### config.mk
export PLATFORM = ihp-sg13g2
export DESIGN_NAME = branch_predictor
export DESIGN_NICKNAME = d
export VERILOG_FILES = /design/src/rtl/cpu_types_pkg.sv /design/src/rtl/branch_predictor_sat_counter.sv /design/src/rtl/branch_predictor.sv
export SDC_FILE = /design/constraint.sdc
export NUM_CORES = 1
export LEC_CHECK = 0
export BUFFER_PORTS_ARGS = -buffer_cell sg13g2_buf_2
export CAP_MARGIN = 10
export CORE_UTILIZATION = 46
export DETAILED_ROUTE_END_ITERATION = 10
export PLACE_DENSITY = 0.68
export SYNTH_ARGS = -nofsm -noshare
export SYNTH_HDL_FRONTEND = slang
export SYNTH_SLANG_ARGS = --single-unit
### constraint.sdc
create_clock -name CLK -period 2.7 [get_ports CLK]
set_clock_uncertainty 0.1 [all_clocks]
set_input_delay 0.27 -clock CLK [delete_from_list [all_inputs] [get_ports CLK]]
set_output_delay 0.27 -clock CLK [all_outputs]
set_load 0.1 [all_outputs]
### src/rtl/cpu_types_pkg.sv
// cpu_types_pkg -- shared types and constants for the branch predictor.
//   bp_entry_t         : one predictor table entry (valid, tag, target, counter).
//                        Tag and counter fields are sized for the widest legal
//                        configuration (ENTRIES=4, CNT_W=4); narrower builds
//                        zero-extend into them.
//   bp_cnt_weak_taken  : counter value with MSB=1, lower bits 0.
//   bp_cnt_weak_ntaken : counter value with MSB=0, lower bits 1.
package cpu_types_pkg;

  localparam int BP_TAG_W_MAX = 28;
  localparam int BP_CNT_W_MAX = 4;

  typedef struct packed {
    logic                    valid;
    logic [BP_TAG_W_MAX-1:0] tag;
    logic [31:0]             target;
    logic [BP_CNT_W_MAX-1:0] cnt;
  } bp_entry_t;

  function automatic logic [BP_CNT_W_MAX-1:0] bp_cnt_weak_taken(input int w);
    return BP_CNT_W_MAX'(1) << (w - 1);
  endfunction

  function automatic logic [BP_CNT_W_MAX-1:0] bp_cnt_weak_ntaken(input int w);
    return (BP_CNT_W_MAX'(1) << (w - 1)) - BP_CNT_W_MAX'(1);
  endfunction

  // Values for the default 2-bit counter.
  localparam logic [BP_CNT_W_MAX-1:0] BP_CNT2_WT  = bp_cnt_weak_taken(2);
  localparam logic [BP_CNT_W_MAX-1:0] BP_CNT2_WNT = bp_cnt_weak_ntaken(2);

endpackage

### src/rtl/branch_predictor_sat_counter.sv
// sat_counter -- next-state logic for one saturating counter.
//   i_cnt : current counter value
//   inc   : 1 = count up, 0 = count down
//   en    : apply the step; otherwise o_cnt = i_cnt
//   o_cnt : next counter value, clamped at 0 and 2^CNT_W-1
module sat_counter #(
  parameter int CNT_W = 2
) (
  input  logic [CNT_W-1:0] i_cnt,
  input  logic             inc,
  input  logic             en,
  output logic [CNT_W-1:0] o_cnt
);

  always_comb begin
    o_cnt = i_cnt;
    if (en) begin
      if (inc) begin
        if (i_cnt != '1) o_cnt = i_cnt + CNT_W'(1);
      end else begin
        if (i_cnt != '0) o_cnt = i_cnt - CNT_W'(1);
      end
    end
  end

endmodule

### src/rtl/branch_predictor.sv
// branch_predictor -- direct-mapped BTB with per-entry saturating counters.
//   CLK, RST          : clock, synchronous active-high reset
//   lookup_pc         : IF-stage fetch PC; lookup is combinational
//   pred_hit/taken    : valid tag match / match with counter MSB set
//   pred_target       : stored target, 0 on a miss
//   upd_*             : EX-stage resolved branch, written at the rising edge
//   stat_updates, stat_mispredicts : present only with BP_STATS_EN defined
// Optional feature macro: BP_STATS_EN.
module branch_predictor
  import cpu_types_pkg::*;
#(
  parameter int ENTRIES = 16,
  parameter int CNT_W   = 2
) (
  input  logic        CLK,
  input  logic        RST,
  input  logic [31:0] lookup_pc,
  output logic        pred_hit,
  output logic        pred_taken,
  output logic [31:0] pred_target,
  input  logic        upd_valid,
  input  logic [31:0] upd_pc,
  input  logic        upd_taken,
  input  logic [31:0] upd_target,
  input  logic        upd_mispredict
`ifdef BP_STATS_EN
  ,
  output logic [31:0] stat_updates,
  output logic [31:0] stat_mispredicts
`endif
);

  localparam int IDX_W = $clog2(ENTRIES);
  localparam logic [BP_CNT_W_MAX-1:0] CNT_WT  = bp_cnt_weak_taken(CNT_W);
  localparam logic [BP_CNT_W_MAX-1:0] CNT_WNT = bp_cnt_weak_ntaken(CNT_W);

  logic [IDX_W-1:0]        w_lk_idx, w_up_idx;
  logic [BP_TAG_W_MAX-1:0] w_lk_tag, w_up_tag;
  bp_entry_t [ENTRIES-1:0] w_tbl;
  bp_entry_t               w_lk_ent, w_up_ent;
  logic                    w_lk_hit, w_up_hit;

  // Tags are zero-extended into the fixed-width struct field.
  assign w_lk_idx = lookup_pc[IDX_W+1:2];
  assign w_up_idx = upd_pc[IDX_W+1:2];
  assign w_lk_tag = BP_TAG_W_MAX'(lookup_pc[31:IDX_W+2]);
  assign w_up_tag = BP_TAG_W_MAX'(upd_pc[31:IDX_W+2]);

  // Lookup reads registered state only, so a same-cycle update is not seen.
  assign w_lk_ent = w_tbl[w_lk_idx];
  assign w_up_ent = w_tbl[w_up_idx];
  assign w_lk_hit = w_lk_ent.valid && (w_lk_ent.tag == w_lk_tag);
  assign w_up_hit = w_up_ent.valid && (w_up_ent.tag == w_up_tag);

  assign pred_hit    = w_lk_hit;
  assign pred_taken  = w_lk_hit && w_lk_ent.cnt[CNT_W-1];
  assign pred_target = w_lk_hit ? w_lk_ent.target : 32'h0;

  for (genvar g = 0; g < ENTRIES; g++) begin : g_ent
    bp_entry_t        r_ent;
    logic             w_sel;
    logic [CNT_W-1:0] w_cnt_cur, w_cnt_nxt;

    assign w_sel     = upd_valid && (w_up_idx == IDX_W'(g));
    assign w_cnt_cur = CNT_W'(r_ent.cnt);

    sat_counter #(.CNT_W(CNT_W)) u_cnt (
      .i_cnt (w_cnt_cur),
      .inc   (upd_taken),
      .en    (w_sel && w_up_hit),
      .o_cnt (w_cnt_nxt)
    );

    // Tag and target are left untouched by reset; valid=0 masks them.
    always_ff @(posedge CLK) begin
      if (RST) begin
        r_ent.valid <= 1'b0;
        r_ent.cnt   <= CNT_WNT;
      end else if (w_sel) begin
        if (w_up_hit) begin
          r_ent.cnt <= BP_CNT_W_MAX'(w_cnt_nxt);
          if (upd_taken) r_ent.target <= upd_target;
        end else if (upd_taken) begin
          r_ent.valid  <= 1'b1;
          r_ent.tag    <= w_up_tag;
          r_ent.target <= upd_target;
          r_ent.cnt    <= CNT_WT;
        end
      end
    end

    assign w_tbl[g] = r_ent;
  end

`ifdef BP_STATS_EN
  logic [31:0] r_stat_upd, r_stat_mis;

  always_ff @(posedge CLK) begin
    if (RST) begin
      r_stat_upd <= '0;
      r_stat_mis <= '0;
    end else if (upd_valid) begin
      r_stat_upd <= r_stat_upd + 32'd1;
      if (upd_mispredict) r_stat_mis <= r_stat_mis + 32'd1;
    end
  end

  assign stat_updates     = r_stat_upd;
  assign stat_mispredicts = r_stat_mis;

  logic w_unused;
  assign w_unused = ^{lookup_pc[1:0], upd_pc[1:0], w_lk_ent, w_up_ent};
`else
  logic w_unused;
  assign w_unused = ^{lookup_pc[1:0], upd_pc[1:0], w_lk_ent, w_up_ent, upd_mispredict};
`endif

endmodule

# Word-level counts from Yosys, hierarchy flattened
# Cells that the tools add are included.
classes:
  addsub: 32
  order_cmp: 2
  eq_ne: 81
  n_mux: 102
  bitwise_logic: 2
  reduce_logical: 133
ops:
  columns: ["cell", "count"]
  rows:
  - ["$mux W36", 32]
  - ["$bmux W65 S4", 2]
  - ["$mux W65", 2]
  - ["$mux W2", 64]
  - ["$reduce_and A3 Y1", 32]
  - ["$reduce_and A5 Y1", 16]
  - ["$mux W32", 2]
  - ["$reduce_and A4 Y1", 16]
  - ["$eq A28 B26 Y1", 2]
  - ["$ne A3 B2 Y1 const B", 16]
  - ["$ne A3 B3 Y1 const B", 16]
  - ["$logic_and A1 B1 Y1", 35]
  - ["$reduce_bool A2 Y1", 17]
  - ["$add A2 B1 Y2 const B", 16]
  - ["$eq A4 B4 Y1 const B", 8]
  - ["$ne A2 B1 Y1 const B", 16]
  - ["$ne A2 B2 Y1 const B", 16]
  - ["$reduce_and A2 Y1", 16]
  - ["$sub A2 B1 Y2 const B", 16]
  - ["$eq A4 B3 Y1 const B", 4]
  - ["$lt A4 B5 Y1 const B", 2]
  - ["$eq A4 B2 Y1 const B", 2]
  - ["$eq A4 B1 Y1 const B", 1]
  - ["$logic_not A4 Y1", 1]
  - ["$not A1 Y1", 2]
totals:
  reg_bits: 1008
  output_inout_bits: 34

# Logic depth before layout (Yosys ltp)
# Gate-level depths: netlist (run 1).
logic_depth:
  word_depth: 7
  ltp_mapped: 18
  ltp_nobuf: 9

# Modules after synthesis
# Synthesis (run 1) repeated with hierarchy kept, for this count alone.
hier_totals:
  hier_cells: 3418
  area_unflattened_um2: 92477.1
modules_own_cells:
  columns: ["mod", "instances", "cells_each", "area_per_inst_um2"]
  rows:
  - ["branch_predictor", 1, 3274, 91228.8]
  - ["sat_counter", 16, 9, 78.0]

# Worst setup path after synthesis (run 1)
# Ideal clock, no wire load.
synth_timing:
  path_type: "input port to output port"
  from: "input port lookup_pc[2]"
  to: "output port pred_target[10]"
  arrival_ps: 2478
  path_slack_ps: -148
  path_stages: 11
  n_path_buf: 4
  path_cell_list: "buf_2 buf_1 mux4_1 mux4_1 xor2_1 nor4_1 nand3_1 or4_1 buf_2 buf_2 nor2b_1"
synth_between:
  elab_chain_len: 5
synth_rtl:
  columns: ["element", "line", "source"]
  rows:
  - ["from (decl)", "branch_predictor.sv:17", "input logic [31:0] lookup_pc,"]
  - ["$bmux W65 S4 *", "branch_predictor.sv:50", "assign w_lk_ent = w_tbl[w_lk_idx];"]
  - ["$mux W65 (not written as such) *", "branch_predictor.sv:50", null]
  - ["$eq A28 B26 Y1", "branch_predictor.sv:52", "assign w_lk_hit = w_lk_ent.valid && (w_lk_ent.tag == w_lk_tag);"]
  - ["$logic_and A1 B1 Y1", "branch_predictor.sv:52", null]
  - ["$mux W32 *", "branch_predictor.sv:57", "assign pred_target = w_lk_hit ? w_lk_ent.target : 32'h0;"]
  - ["to (decl)", "branch_predictor.sv:20", "output logic [31:0] pred_target,"]
# Mark *: on every way between the ends. The rest lies on a longest branch, timed or not. The select of a mux whose other input is x is not followed.

# Worst setup path in the final report (run 1)
layout_timing:
  from: "input port lookup_pc[4]"
  to: "output port pred_target[27]"
# The elaborated chain is that of the path after synthesis.

==> results.py, run 1 <==
metrics = {
    "logic_synthesis": {
        "ys_seq_area_share_pct": 52.5,
        "netlist_area_sq_um": 91100,
        "synth_top_cells_by_count": "mux2_1 (1042), dfrbpq_1 (976), mux4_1 (384)",
        "yosysWarnings": 1,
        "synth_flop_cell": "dfrbpq_1",
        "syn_area_per_cell_sq_um": 27.3,
        "synth_cell_types": 34,
        "synthCells": 3335,
        "ys_ff_latch": 976,
        "yosysTopAreaCell": "dfrbpq_1",
        "synth_area_leaders": "dfrbpq_1 (53%), mux2_1 (21%), mux4_1 (16%)",
        "yosysMostFrequentCell": "mux2_1",
        "synth_top_area_share_pct": 52.5,
    },
    "floorplanning": {
        "die_h_microns": 480,
        "dieArea_sq_um": 230000,
        "io_pins": 135,
        "rows": 117,
        "dieWidth_microns": 480,
        "tap_cells": 0,
        "start_util_pct": 46.3,
        "design.core.area_sq_um": 197000,
    },
    "cells_and_area": {
        "n_fill_cell": 9295,
        "largest_reg_flops": 976,
        "multi_input_area_sq_um": 38600,
        "top_regs": "g_ent.r_ent: 976 flops",
        "layout.area.seq_sq_um": 47900,
        "top_register": "g_ent.r_ent",
        "n_antenna_cell": 0,
        "fin_nets": 4979,
        "fin_cells": 4882,
        "area_growth_pct": 23.9,
        "drive_gt1_share_pct": 13.4,
    },
    "job": {
        "cap_violations": 0,
    },
    "sta": {
        "drv_fanout": 1,
        "final.setup.worst_slack_ns": -0.138,
        "setup_viol": 34,
        "fin_crit_ns": 2.84,
        "fmax_ghz": 0.352,
        "period_share_pct": 105,
        "rsz0062_at_grt": "yes",
        "relSlewSlack_pct": 78.0,
        "hold_violations": 0,
        "worst_pin_slew_ns": 0.552,
        "slew_violations": 0,
    },
    "grt": {
        "grt_max_degree": 17,
        "gr-usage-metal2_pct": 24.7,
        "grt_pass1_vias": 32900,
        "grt.metal4_usage_pct": 0.113,
        "antenna_found_initial": 2,
        "grt_overflow": 0,
        "grt_pass1_wl_microns": 271000,
        "metal3_usage_pct": 16.9,
        "grt_usage_pct": 10.3,
        "top_usage_layer": "Metal2",
    },
    "clock_network": {
        "root_buffer": "buf_16",
        "cts_buffer_depth": 4,
        "cts_tree": "done",
        "h-tree-depth": 5,
        "cts_sinks": 976,
        "clkTransAtPathRegs_ns": 0.02,
        "cts_buffers": 171,
        "worstSkewPairLatency_ns": 0.41,
    },
    "hold_path": {
        "worst_hold_path_type": "in2reg",
        "whs_path_depth": 2,
        "hold_end": "g_ent[9].r_ent[41]",
        "min-delay-start": "upd_pc[11]",
    },
    "worst_setup_path": {
        "r2r_end": "g_ent[12].r_ent[41]",
        "cp_common_cell": "buf_8",
        "crit_arrival_ns": 2.47,
        "rr_startpoint": "g_ent[13].r_ent[55]",
        "endpoint_kind": "output pin",
        "slowest_stage": "or4_1",
        "path_max_fanout": 8,
        "r2r_slack_ns": 0.29,
        "critPathKind": "in2out",
        "r2r_cells": 15,
        "crit_path_start_kind": "input port",
        "required_ns": 2.33,
        "crit_chain": "buf_2, buf_8, buf_8, mux4_1, mux4_1, xor2_1, buf_4, nor4_2, nand3_1, buf_4, or4_1, buf_8, buf_1, buf_8, nor2b_2, buf_16",
        "cpPeakStageDelay_ns": 0.24,
    },
    "power": {
        "p_leak_nw": 6200,
        "peakVddDrop_v": 0.00773,
        "fin_total_pwr_mw": 40.8,
        "powerDensity_nw_per_um2": 362,
    },
    "placement": {
        "routabilityCongestion": 0.479,
        "portBuffers": 129,
        "dp_worst_setup_slack_ns": -0.433,
        "dp_hpwl_microns": 137000,
        "dp.cells": 4638,
    },
    "drt": {
        "first_pass_iters": 5,
        "vias": 30300,
        "vias_per_cell": 6.21,
        "drtIter0Drc": 1428,
        "post_drt_wl_per_cell_microns": 38.0,
        "antenna_left": 0,
        "drc": 0,
        "routed_wl_microns": 186000,
    },
    "run_status": {
        "status": "complete, but fails checks",
        "violations": "max-fanout violations, negative setup slack",
    },
}
==> logic make-up (layout without fill, tap and decap cells) <==
family                 after synthesis  in the layout  synth area share (%)
multiplexers                      1426           1426                  36.8
XOR/XNOR                            56             56                 0.893
AND/OR/NAND/NOR                    301            301                  2.91
flip-flops                         976            976                  52.5
buffers and inverters              431           1003                  5.26
AO/OA/AOI/OAI                      144            144                  1.58
other                                1            976               0.00797
==> layout by cell type, fill, tap and decap left out, types with 53 or more instances in the layout <==
| cell type | count |
|---|---|
| dlygate4sd3_1 | 53 |
| buf_1 | 335 |
| mux4_1 | 384 |
| tiehi | 976 |
| buf_8 | 96 |
| o21ai_1 | 62 |
| buf_2 | 202 |
| mux2_1 | 1042 |
| dfrbpq_1 | 946 |
| buf_16 | 245 |
==> per-stage QoR <==
stage | util [%] | hold WS, ns | setup TNS, ns | area (sq um)
5_1_grt | 57.4 | 0.0144 | -9.37 | 113000
3_5_place_dp | 52.7 | 0.209 | -84.91 | 104000
3_3_place_gp | 52.7 | 0.206 | -75.11 | 104000
6_report | 57.4 | 0.0620 | -3.06 | 113000
4_1_cts | 57.4 | 0.00423 | -6.15 | 113000
2_1_floorplan | - | 0.184 | -4.41 | 98100
==> critical path, delay by kind of cell <==
| kind | cells | cell delay [ns] |
|---|---|---|
| and+or+nand+nor | 4 | 0.65 |
| xor gates and xnor gates | 1 | 0.12 |
| buffers and inverters | 9 | 0.99 |
| muxes | 2 | 0.42 |
==> worst max path at each step <==
stage / from / end / cells past startpoint / slack [ns]
2_1_floorplan: lookup_pc[2] / pred_target[10] / 11 / -0.15
3_3_place_gp: lookup_pc[4] / pred_target[30] / 14 / -0.43
3_5_place_dp: lookup_pc[4] / pred_target[30] / 14 / -0.43
4_1_cts: g_ent[11].r_ent[55] / pred_target[8] / 13 / -0.23
5_1_grt: g_ent[1].r_ent[57] / pred_target[15] / 12 / -0.32
6_report: lookup_pc[4] / pred_target[27] / 16 / -0.14
==> where the power goes <==
group,switching [mW],internal (mW),total (mW)
registers,0.788,22.0,22.8
logic,1.37,2.42,3.79
clock network,4.69,9.54,14.2
==> per-layer routing <==
layer / part of all wire [%] / vias up / wire length [microns]
Metal2: 53 / 14300 / 99100
Metal1: - / 15700 / -
Metal5: 0.016 / - / 30
Metal4: 1.5 / 6 / 2750
Metal3: 45 / 373 / 83800
==> final cells by class <==
cell class                      count  share of cell area, %
Tie cell                          976                   6.28
Clock buffer                      177                   7.12
Inverter                           32                  0.159
Timing Repair Buffer              794                   9.80
Sequential cell                   976                   42.4
Multi-Input combinational cell   1927                   34.2
==> repair_timing <==
action / 4_1_cts / 5_1_grt
hold buffers: 53 / 0
gates resized for setup: 69 / 5
setup buffers: 15 / 2
hold endpoints to repair: 141 / 0
pin swaps: 6 / 3
setup endpoints to repair: 34 / 34
No activity file was read; power rests on OpenSTA's default activity.
==> run 2, diff against run 1 <==
==> constraint.sdc (replaced) <==
create_clock -name CLK -period 3.3 [get_ports CLK]
set_clock_uncertainty 0.1 [all_clocks]
set_input_delay 0.33 -clock CLK [delete_from_list [all_inputs] [get_ports CLK]]
set_output_delay 0.33 -clock CLK [all_outputs]
set_load 0.1 [all_outputs]
==> results.py, run 2 (same netlist as run 1, synthesis figures left out) <==
metrics = {
    "run_status": {
        "status": "complete, but fails checks",
        "violations": "max-fanout violations",
    },
    "worst_setup_path": {
        "required_ns": 2.87,
        "crit_path_start_kind": "input port",
        "critPathKind": "in2out",
        "r2r_cells": 12,
        "path_max_fanout": 8,
        "crit_arrival_ns": 2.67,
        "startpoint": "lookup_pc[4]",
        "rr_startpoint": "g_ent[13].r_ent[60]",
        "endpoint_kind": "output pin",
    },
    "drt": {
        "post_drt_wl_per_cell_microns": 37.8,
        "drtIter0Drc": 1360,
        "first_pass_iters": 4,
        "vias_per_cell": 6.22,
        "vias": 29700,
        "drc": 0,
        "routed_wl_microns": 181000,
        "antenna_left": 0,
    },
    "sta": {
        "final.setup.worst_slack_ns": 0.198,
        "period_share_pct": 94.0,
        "rsz0062_at_grt": "no",
        "fmax_ghz": 0.322,
        "fin_setup_tns_ns": 0,
        "relSlewSlack_pct": 75.7,
        "fin_crit_ns": 3.10,
        "setup_viol": 0,
        "slew_violations": 0,
        "hold_violations": 0,
        "drv_fanout": 1,
        "worst_pin_slew_ns": 0.609,
    },
    "cells_and_area": {
        "area_growth_pct": 21.2,
        "top_register": "g_ent.r_ent",
        "layout_commonest_cell": "mux2_1",
        "largest_reg_flops": 976,
        "drive_gt1_share_pct": 10.5,
        "layout.area.seq_sq_um": 47800,
        "final_cell_mix": "mux2_1 (1042), dfrbpq_1 (976), tiehi (976)",
        "n_antenna_cell": 0,
        "n_fill_cell": 9479,
        "post-route-util_pct": 56.1,
        "multi_input_area_sq_um": 38400,
        "top_regs": "g_ent.r_ent: 976 flops",
        "fin_nets": 4872,
    },
    "placement": {
        "routabilityCongestion": 0.483,
        "portBuffers": 129,
        "dp_worst_setup_slack_ns": 0.0232,
        "dp_hpwl_microns": 134000,
    },
    "power": {
        "p_leak_nw": 6290,
        "powerDensity_nw_per_um2": 301,
        "p_clk_share_pct": 35.0,
        "sw_frac_of_total_pct": 16.6,
        "internal_power_mw": 27.7,
        "pwr-share-seq_pct": 56.1,
        "p_sw_mw": 5.52,
        "peakVddDrop_v": 0.00632,
        "combPwrFrac_pct": 8.9,
    },
    "clock_network": {
        "cts_buffer_depth": 4,
        "clkTransAtPathRegs_ns": 0.02,
        "postCtsSetupRepairBufs": 0,
        "cts_tree": "done",
        "cts_buffers": 171,
        "h-tree-depth": 5,
        "worstSkewPairLatency_ns": 0.41,
        "root_buffer": "buf_16",
        "cts_sinks": 976,
    },
    "hold_path": {
        "worst_hold_path_type": "in2reg",
        "whs_path_depth": 2,
        "min-delay-start": "upd_pc[16]",
    },
    "job": {
        "cap_violations": 0,
    },
    "grt": {
        "grt_pass1_vias": 32500,
        "grt_max_degree": 17,
        "grt_overflow": 0,
        "antenna_found_initial": 0,
        "grt_usage_pct": 10.0,
        "grt_pass1_wl_microns": 265000,
    },
    "floorplanning": {
        "design.core.area_sq_um": 197000,
        "io_pins": 135,
        "tap_cells": 0,
        "dieWidth_microns": 480,
        "start_util_pct": 46.3,
        "dieArea_sq_um": 230000,
        "die_h_microns": 480,
        "rows": 117,
    },
}
## run 2: cell types whose count changed in the layout (fill, tap and decap cells not counted), moves of 30 or more
| cell | change |
|---|---|
| nor2b_1 | +31 |
| dfrbpq_1 | +30 |
| nor2b_2 | -31 |
| buf_2 | -30 |
| dfrbpq_2 | -30 |
| buf_8 | -41 |
## run 2: routing by layer
metal | track usage (%) | part of all wire (%) | up-vias | wire length [microns]
Metal5 | 0 | 0.011 | - | 20
Metal4 | 0.0521 | 1.2 | 10 | 2170
Metal3 | 16.6 | 45 | 334 | 81800
Metal2 | 24.1 | 53 | 13900 | 96700
Metal1 | - | - | 15500 | -
## run 2: area by class of cell
class	count	area share, %
Sequential cell	976	43.3
Multi-Input combinational cell	1927	34.8
Timing Repair Buffer	687	7.95
Clock buffer	177	7.28
Tie cell	976	6.42
Inverter	32	0.158
## run 2: critical path: stages
cell     delay [ns]
buf_2          0.12
buf_2          0.19
buf_2          0.23
buf_2          0.24
buf_1          0.34
buf_1          0.41
mux4_1         0.27
mux4_1         0.18
nor2b_1        0.20
buf_16         0.14
## run 2: stage by stage
step | hold slack [ns] | total power, mW | cell area (sq um) | cells
2_1_floorplan | 0.184 | 20.9 | 98100 | 4310
3_3_place_gp | 0.204 | 21.6 | 102000 | 4557
3_5_place_dp | 0.205 | 21.6 | 102000 | 4557
4_1_cts | 0.00107 | 33.2 | 110000 | 4775
5_1_grt | 0.00526 | 34.0 | 110000 | 4775
6_report | 0.0672 | 33.2 | 110000 | 4775
## run 2: what timing repair did
item / in CTS / in global routing
hold endpoints to repair: 110 / 0
gates resized for setup: 0 / 7
hold buffers: 41 / 0
endpoints found under the setup margin: 0 / 16
## run 2: power groups by stage
| stage | sequential [mW] | clock (mW) | combinational (mW) |
|---|---|---|---|
| floorplan | 18.5 | 0 | 2.39 |
| global placement | 18.7 | 0 | 2.86 |
| detailed placement | 18.7 | 0 | 2.90 |
| CTS | 18.6 | 11.7 | 2.96 |
| global route | 18.7 | 12.1 | 3.19 |
| finish | 18.6 | 11.6 | 2.96 |
## run 2: worst paths after layout
check        slack (ns)                  to
max                0.20     pred_target[13]
min                0.07  g_ent[6].r_ent[46]
max reg2reg        0.75  g_ent[6].r_ent[41]
min reg2reg        0.21  g_ent[9].r_ent[64]
==> run 3, diff against run 2 <==
--- a/config.mk
+++ b/config.mk
@@ -10,6 +10,7 @@
 export CORE_UTILIZATION = 46
 export DETAILED_ROUTE_END_ITERATION = 10
 export PLACE_DENSITY = 0.68
+export SETUP_SLACK_MARGIN = 0.5
 export SYNTH_ARGS = -nofsm -noshare
 export SYNTH_HDL_FRONTEND = slang
 export SYNTH_SLANG_ARGS = --single-unit
==> results.py, run 3 (same netlist as run 1, synthesis figures left out) <==
metrics = {
    "power": {
        "internal_power_mw": 27.7,
        "p_leak_nw": 6260,
        "peakVddDrop_v": 0.00636,
        "pwr-share-seq_pct": 56.0,
        "powerDensity_nw_per_um2": 300,
        "combPwrFrac_pct": 9.1,
        "sw_frac_of_total_pct": 16.6,
        "p_clk_share_pct": 34.9,
        "p_sw_mw": 5.54,
    },
    "job": {
        "cap_violations": 0,
    },
    "worst_setup_path": {
        "cpPeakStageDelay_ns": 0.25,
        "crit_path_start_kind": "input port",
        "crit_arrival_ns": 2.49,
        "cp_common_cell": "buf_2",
        "cp_top_family": "buffers and inverters",
        "endpoint_kind": "output pin",
        "required_ns": 2.87,
        "slowest_stage": "or4_1",
        "path_max_fanout": 7,
        "critPathKind": "in2out",
        "crit_chain": "buf_2, buf_8, buf_4, mux4_1, mux4_1, xor2_1, nor4_2, buf_2, nand3_1, or4_1, buf_8, buf_16, buf_2, nor2b_2, buf_16",
        "cp.buffers_inverters": 8,
    },
    "sta": {
        "fmax_ghz": 0.343,
        "rsz0062_at_grt": "yes",
        "fin_setup_tns_ns": 0,
        "drv_fanout": 1,
        "worst_pin_slew_ns": 0.465,
        "hold_violations": 0,
        "relSlewSlack_pct": 81.4,
        "setup_viol": 0,
        "fin_crit_ns": 2.92,
        "slew_violations": 0,
        "holdWs_ns": 0.0664,
        "period_share_pct": 88.4,
    },
    "cells_and_area": {
        "top_regs": "g_ent.r_ent: 976 flops",
        "area_growth_pct": 21.8,
        "top_register": "g_ent.r_ent",
        "final_cell_mix": "mux2_1 (1042), tiehi (976), dfrbpq_1 (955)",
        "layout_commonest_cell": "mux2_1",
        "fin_cells": 4790,
        "n_antenna_cell": 0,
        "fin_nets": 4887,
        "drive_gt1_share_pct": 12.2,
        "largest_reg_flops": 976,
    },
    "run_status": {
        "status": "complete, but fails checks",
        "violations": "max-fanout violations",
    },
    "clock_network": {
        "h-tree-depth": 5,
        "cts_buffer_depth": 4,
        "cts_tree": "done",
        "cts_buffers": 171,
        "worstSkewPairLatency_ns": 0.41,
        "cts_sinks": 976,
        "clkTransAtPathRegs_ns": 0.02,
        "root_buffer": "buf_16",
    },
    "floorplanning": {
        "rows": 117,
        "dieWidth_microns": 480,
        "io_pins": 135,
        "start_util_pct": 46.3,
        "dieArea_sq_um": 230000,
        "design.core.area_sq_um": 197000,
        "die_h_microns": 480,
        "tap_cells": 0,
    },
    "grt": {
        "grt_usage_pct": 10.1,
        "grt_max_degree": 17,
        "grt_pass1_wl_microns": 266000,
        "grt_pass1_vias": 32600,
        "antenna_found_initial": 0,
        "grt_overflow": 0,
    },
    "placement": {
        "routabilityCongestion": 0.483,
        "dp_hpwl_microns": 134000,
        "portBuffers": 129,
        "dp.cells": 4557,
    },
    "hold_path": {
        "worst_hold_path_type": "in2reg",
    },
    "drt": {
        "metal3WireLength_microns": 81900,
        "wl_metal2_microns": 96800,
        "vias": 29800,
        "routed_wl_microns": 181000,
        "post_drt_wl_per_cell_microns": 37.8,
        "first_pass_iters": 5,
        "drc": 0,
        "dr_wl_metal4_microns": 2370,
        "vias_per_cell": 6.22,
        "drtIter0Drc": 1309,
        "top_layer": "Metal5",
        "antenna_left": 0,
    },
}
-- run 3: cell count changes in the layout (fill, tap and decap cells not counted), sizes merged --
cell,before,now
buf,823,838
-- run 3: final cells by class --
| class | instances | area (sq um) |
|---|---|---|
| sequential | 976 | 47900 |
| fill | 9460 | 85700 |
| clock buffer | 177 | 8030 |
| tie | 976 | 7080 |
| inverter | 32 | 176 |
| multi-input combinational | 1927 | 38600 |
| timing repair buffer | 702 | 9160 |
-- run 3: path summary, 6_finish.rpt --
path / startpoint / to / slack [ns] / cells past startpoint
hold reg to reg: g_ent[9].r_ent[64] / g_ent[9].r_ent[64] / 0.21 / 2
hold / removal: upd_pc[16] / g_ent[6].r_ent[46] / 0.07 / 2
setup / recovery: lookup_pc[2] / pred_target[17] / 0.38 / 15
setup reg to reg: g_ent[14].r_ent[55] / g_ent[2].r_ent[39] / 0.87 / 13
-- run 3: worst register-to-register path: cells and delay by family (launching register included) --
kind | cells | stage delay, ns
compound gates | 1 | 0.19
xor+xnor | 1 | 0.16
buf+inv | 4 | 0.56
flops | 1 | 0.20
mux | 3 | 0.48
simple gates | 4 | 0.60
-- run 3: what timing repair did --
action	in CTS	in global routing
hold endpoints to repair	110	0
hold buffers	41	0
setup buffers	11	4
gates resized for setup	97	18
pin swaps	5	6
setup endpoints to repair	34	277
-- run 3: metal layers --
layer,up-vias,GRT usage (%)
Metal1,15500,-
Metal2,14000,24.1
Metal3,338,16.6
Metal4,4,0.0521
Metal5,-,0
-- run 3: power groups by stage --
| stage | Combinational [mW] | Sequential (mW) | Clock (mW) |
|---|---|---|---|
| 2_1_floorplan | 2.39 | 18.5 | 0 |
| 3_3_place_gp | 2.86 | 18.7 | 0 |
| 3_5_place_dp | 2.90 | 18.7 | 0 |
| 4_1_cts | 3.00 | 18.6 | 11.7 |
| 5_1_grt | 3.24 | 18.7 | 12.1 |
| 6_report | 3.01 | 18.6 | 11.6 |
-- run 3: stage by stage --
step	utilization [%]	worst slack, ns	total power, mW	area (sq um)
2_1_floorplan	-	0.332	20.9	98100
3_3_place_gp	51.7	0.0627	21.6	102000
3_5_place_dp	51.7	0.0232	21.6	102000
4_1_cts	56.3	0.320	33.3	111000
5_1_grt	56.4	0.252	34.1	111000
6_report	56.4	0.384	33.2	111000
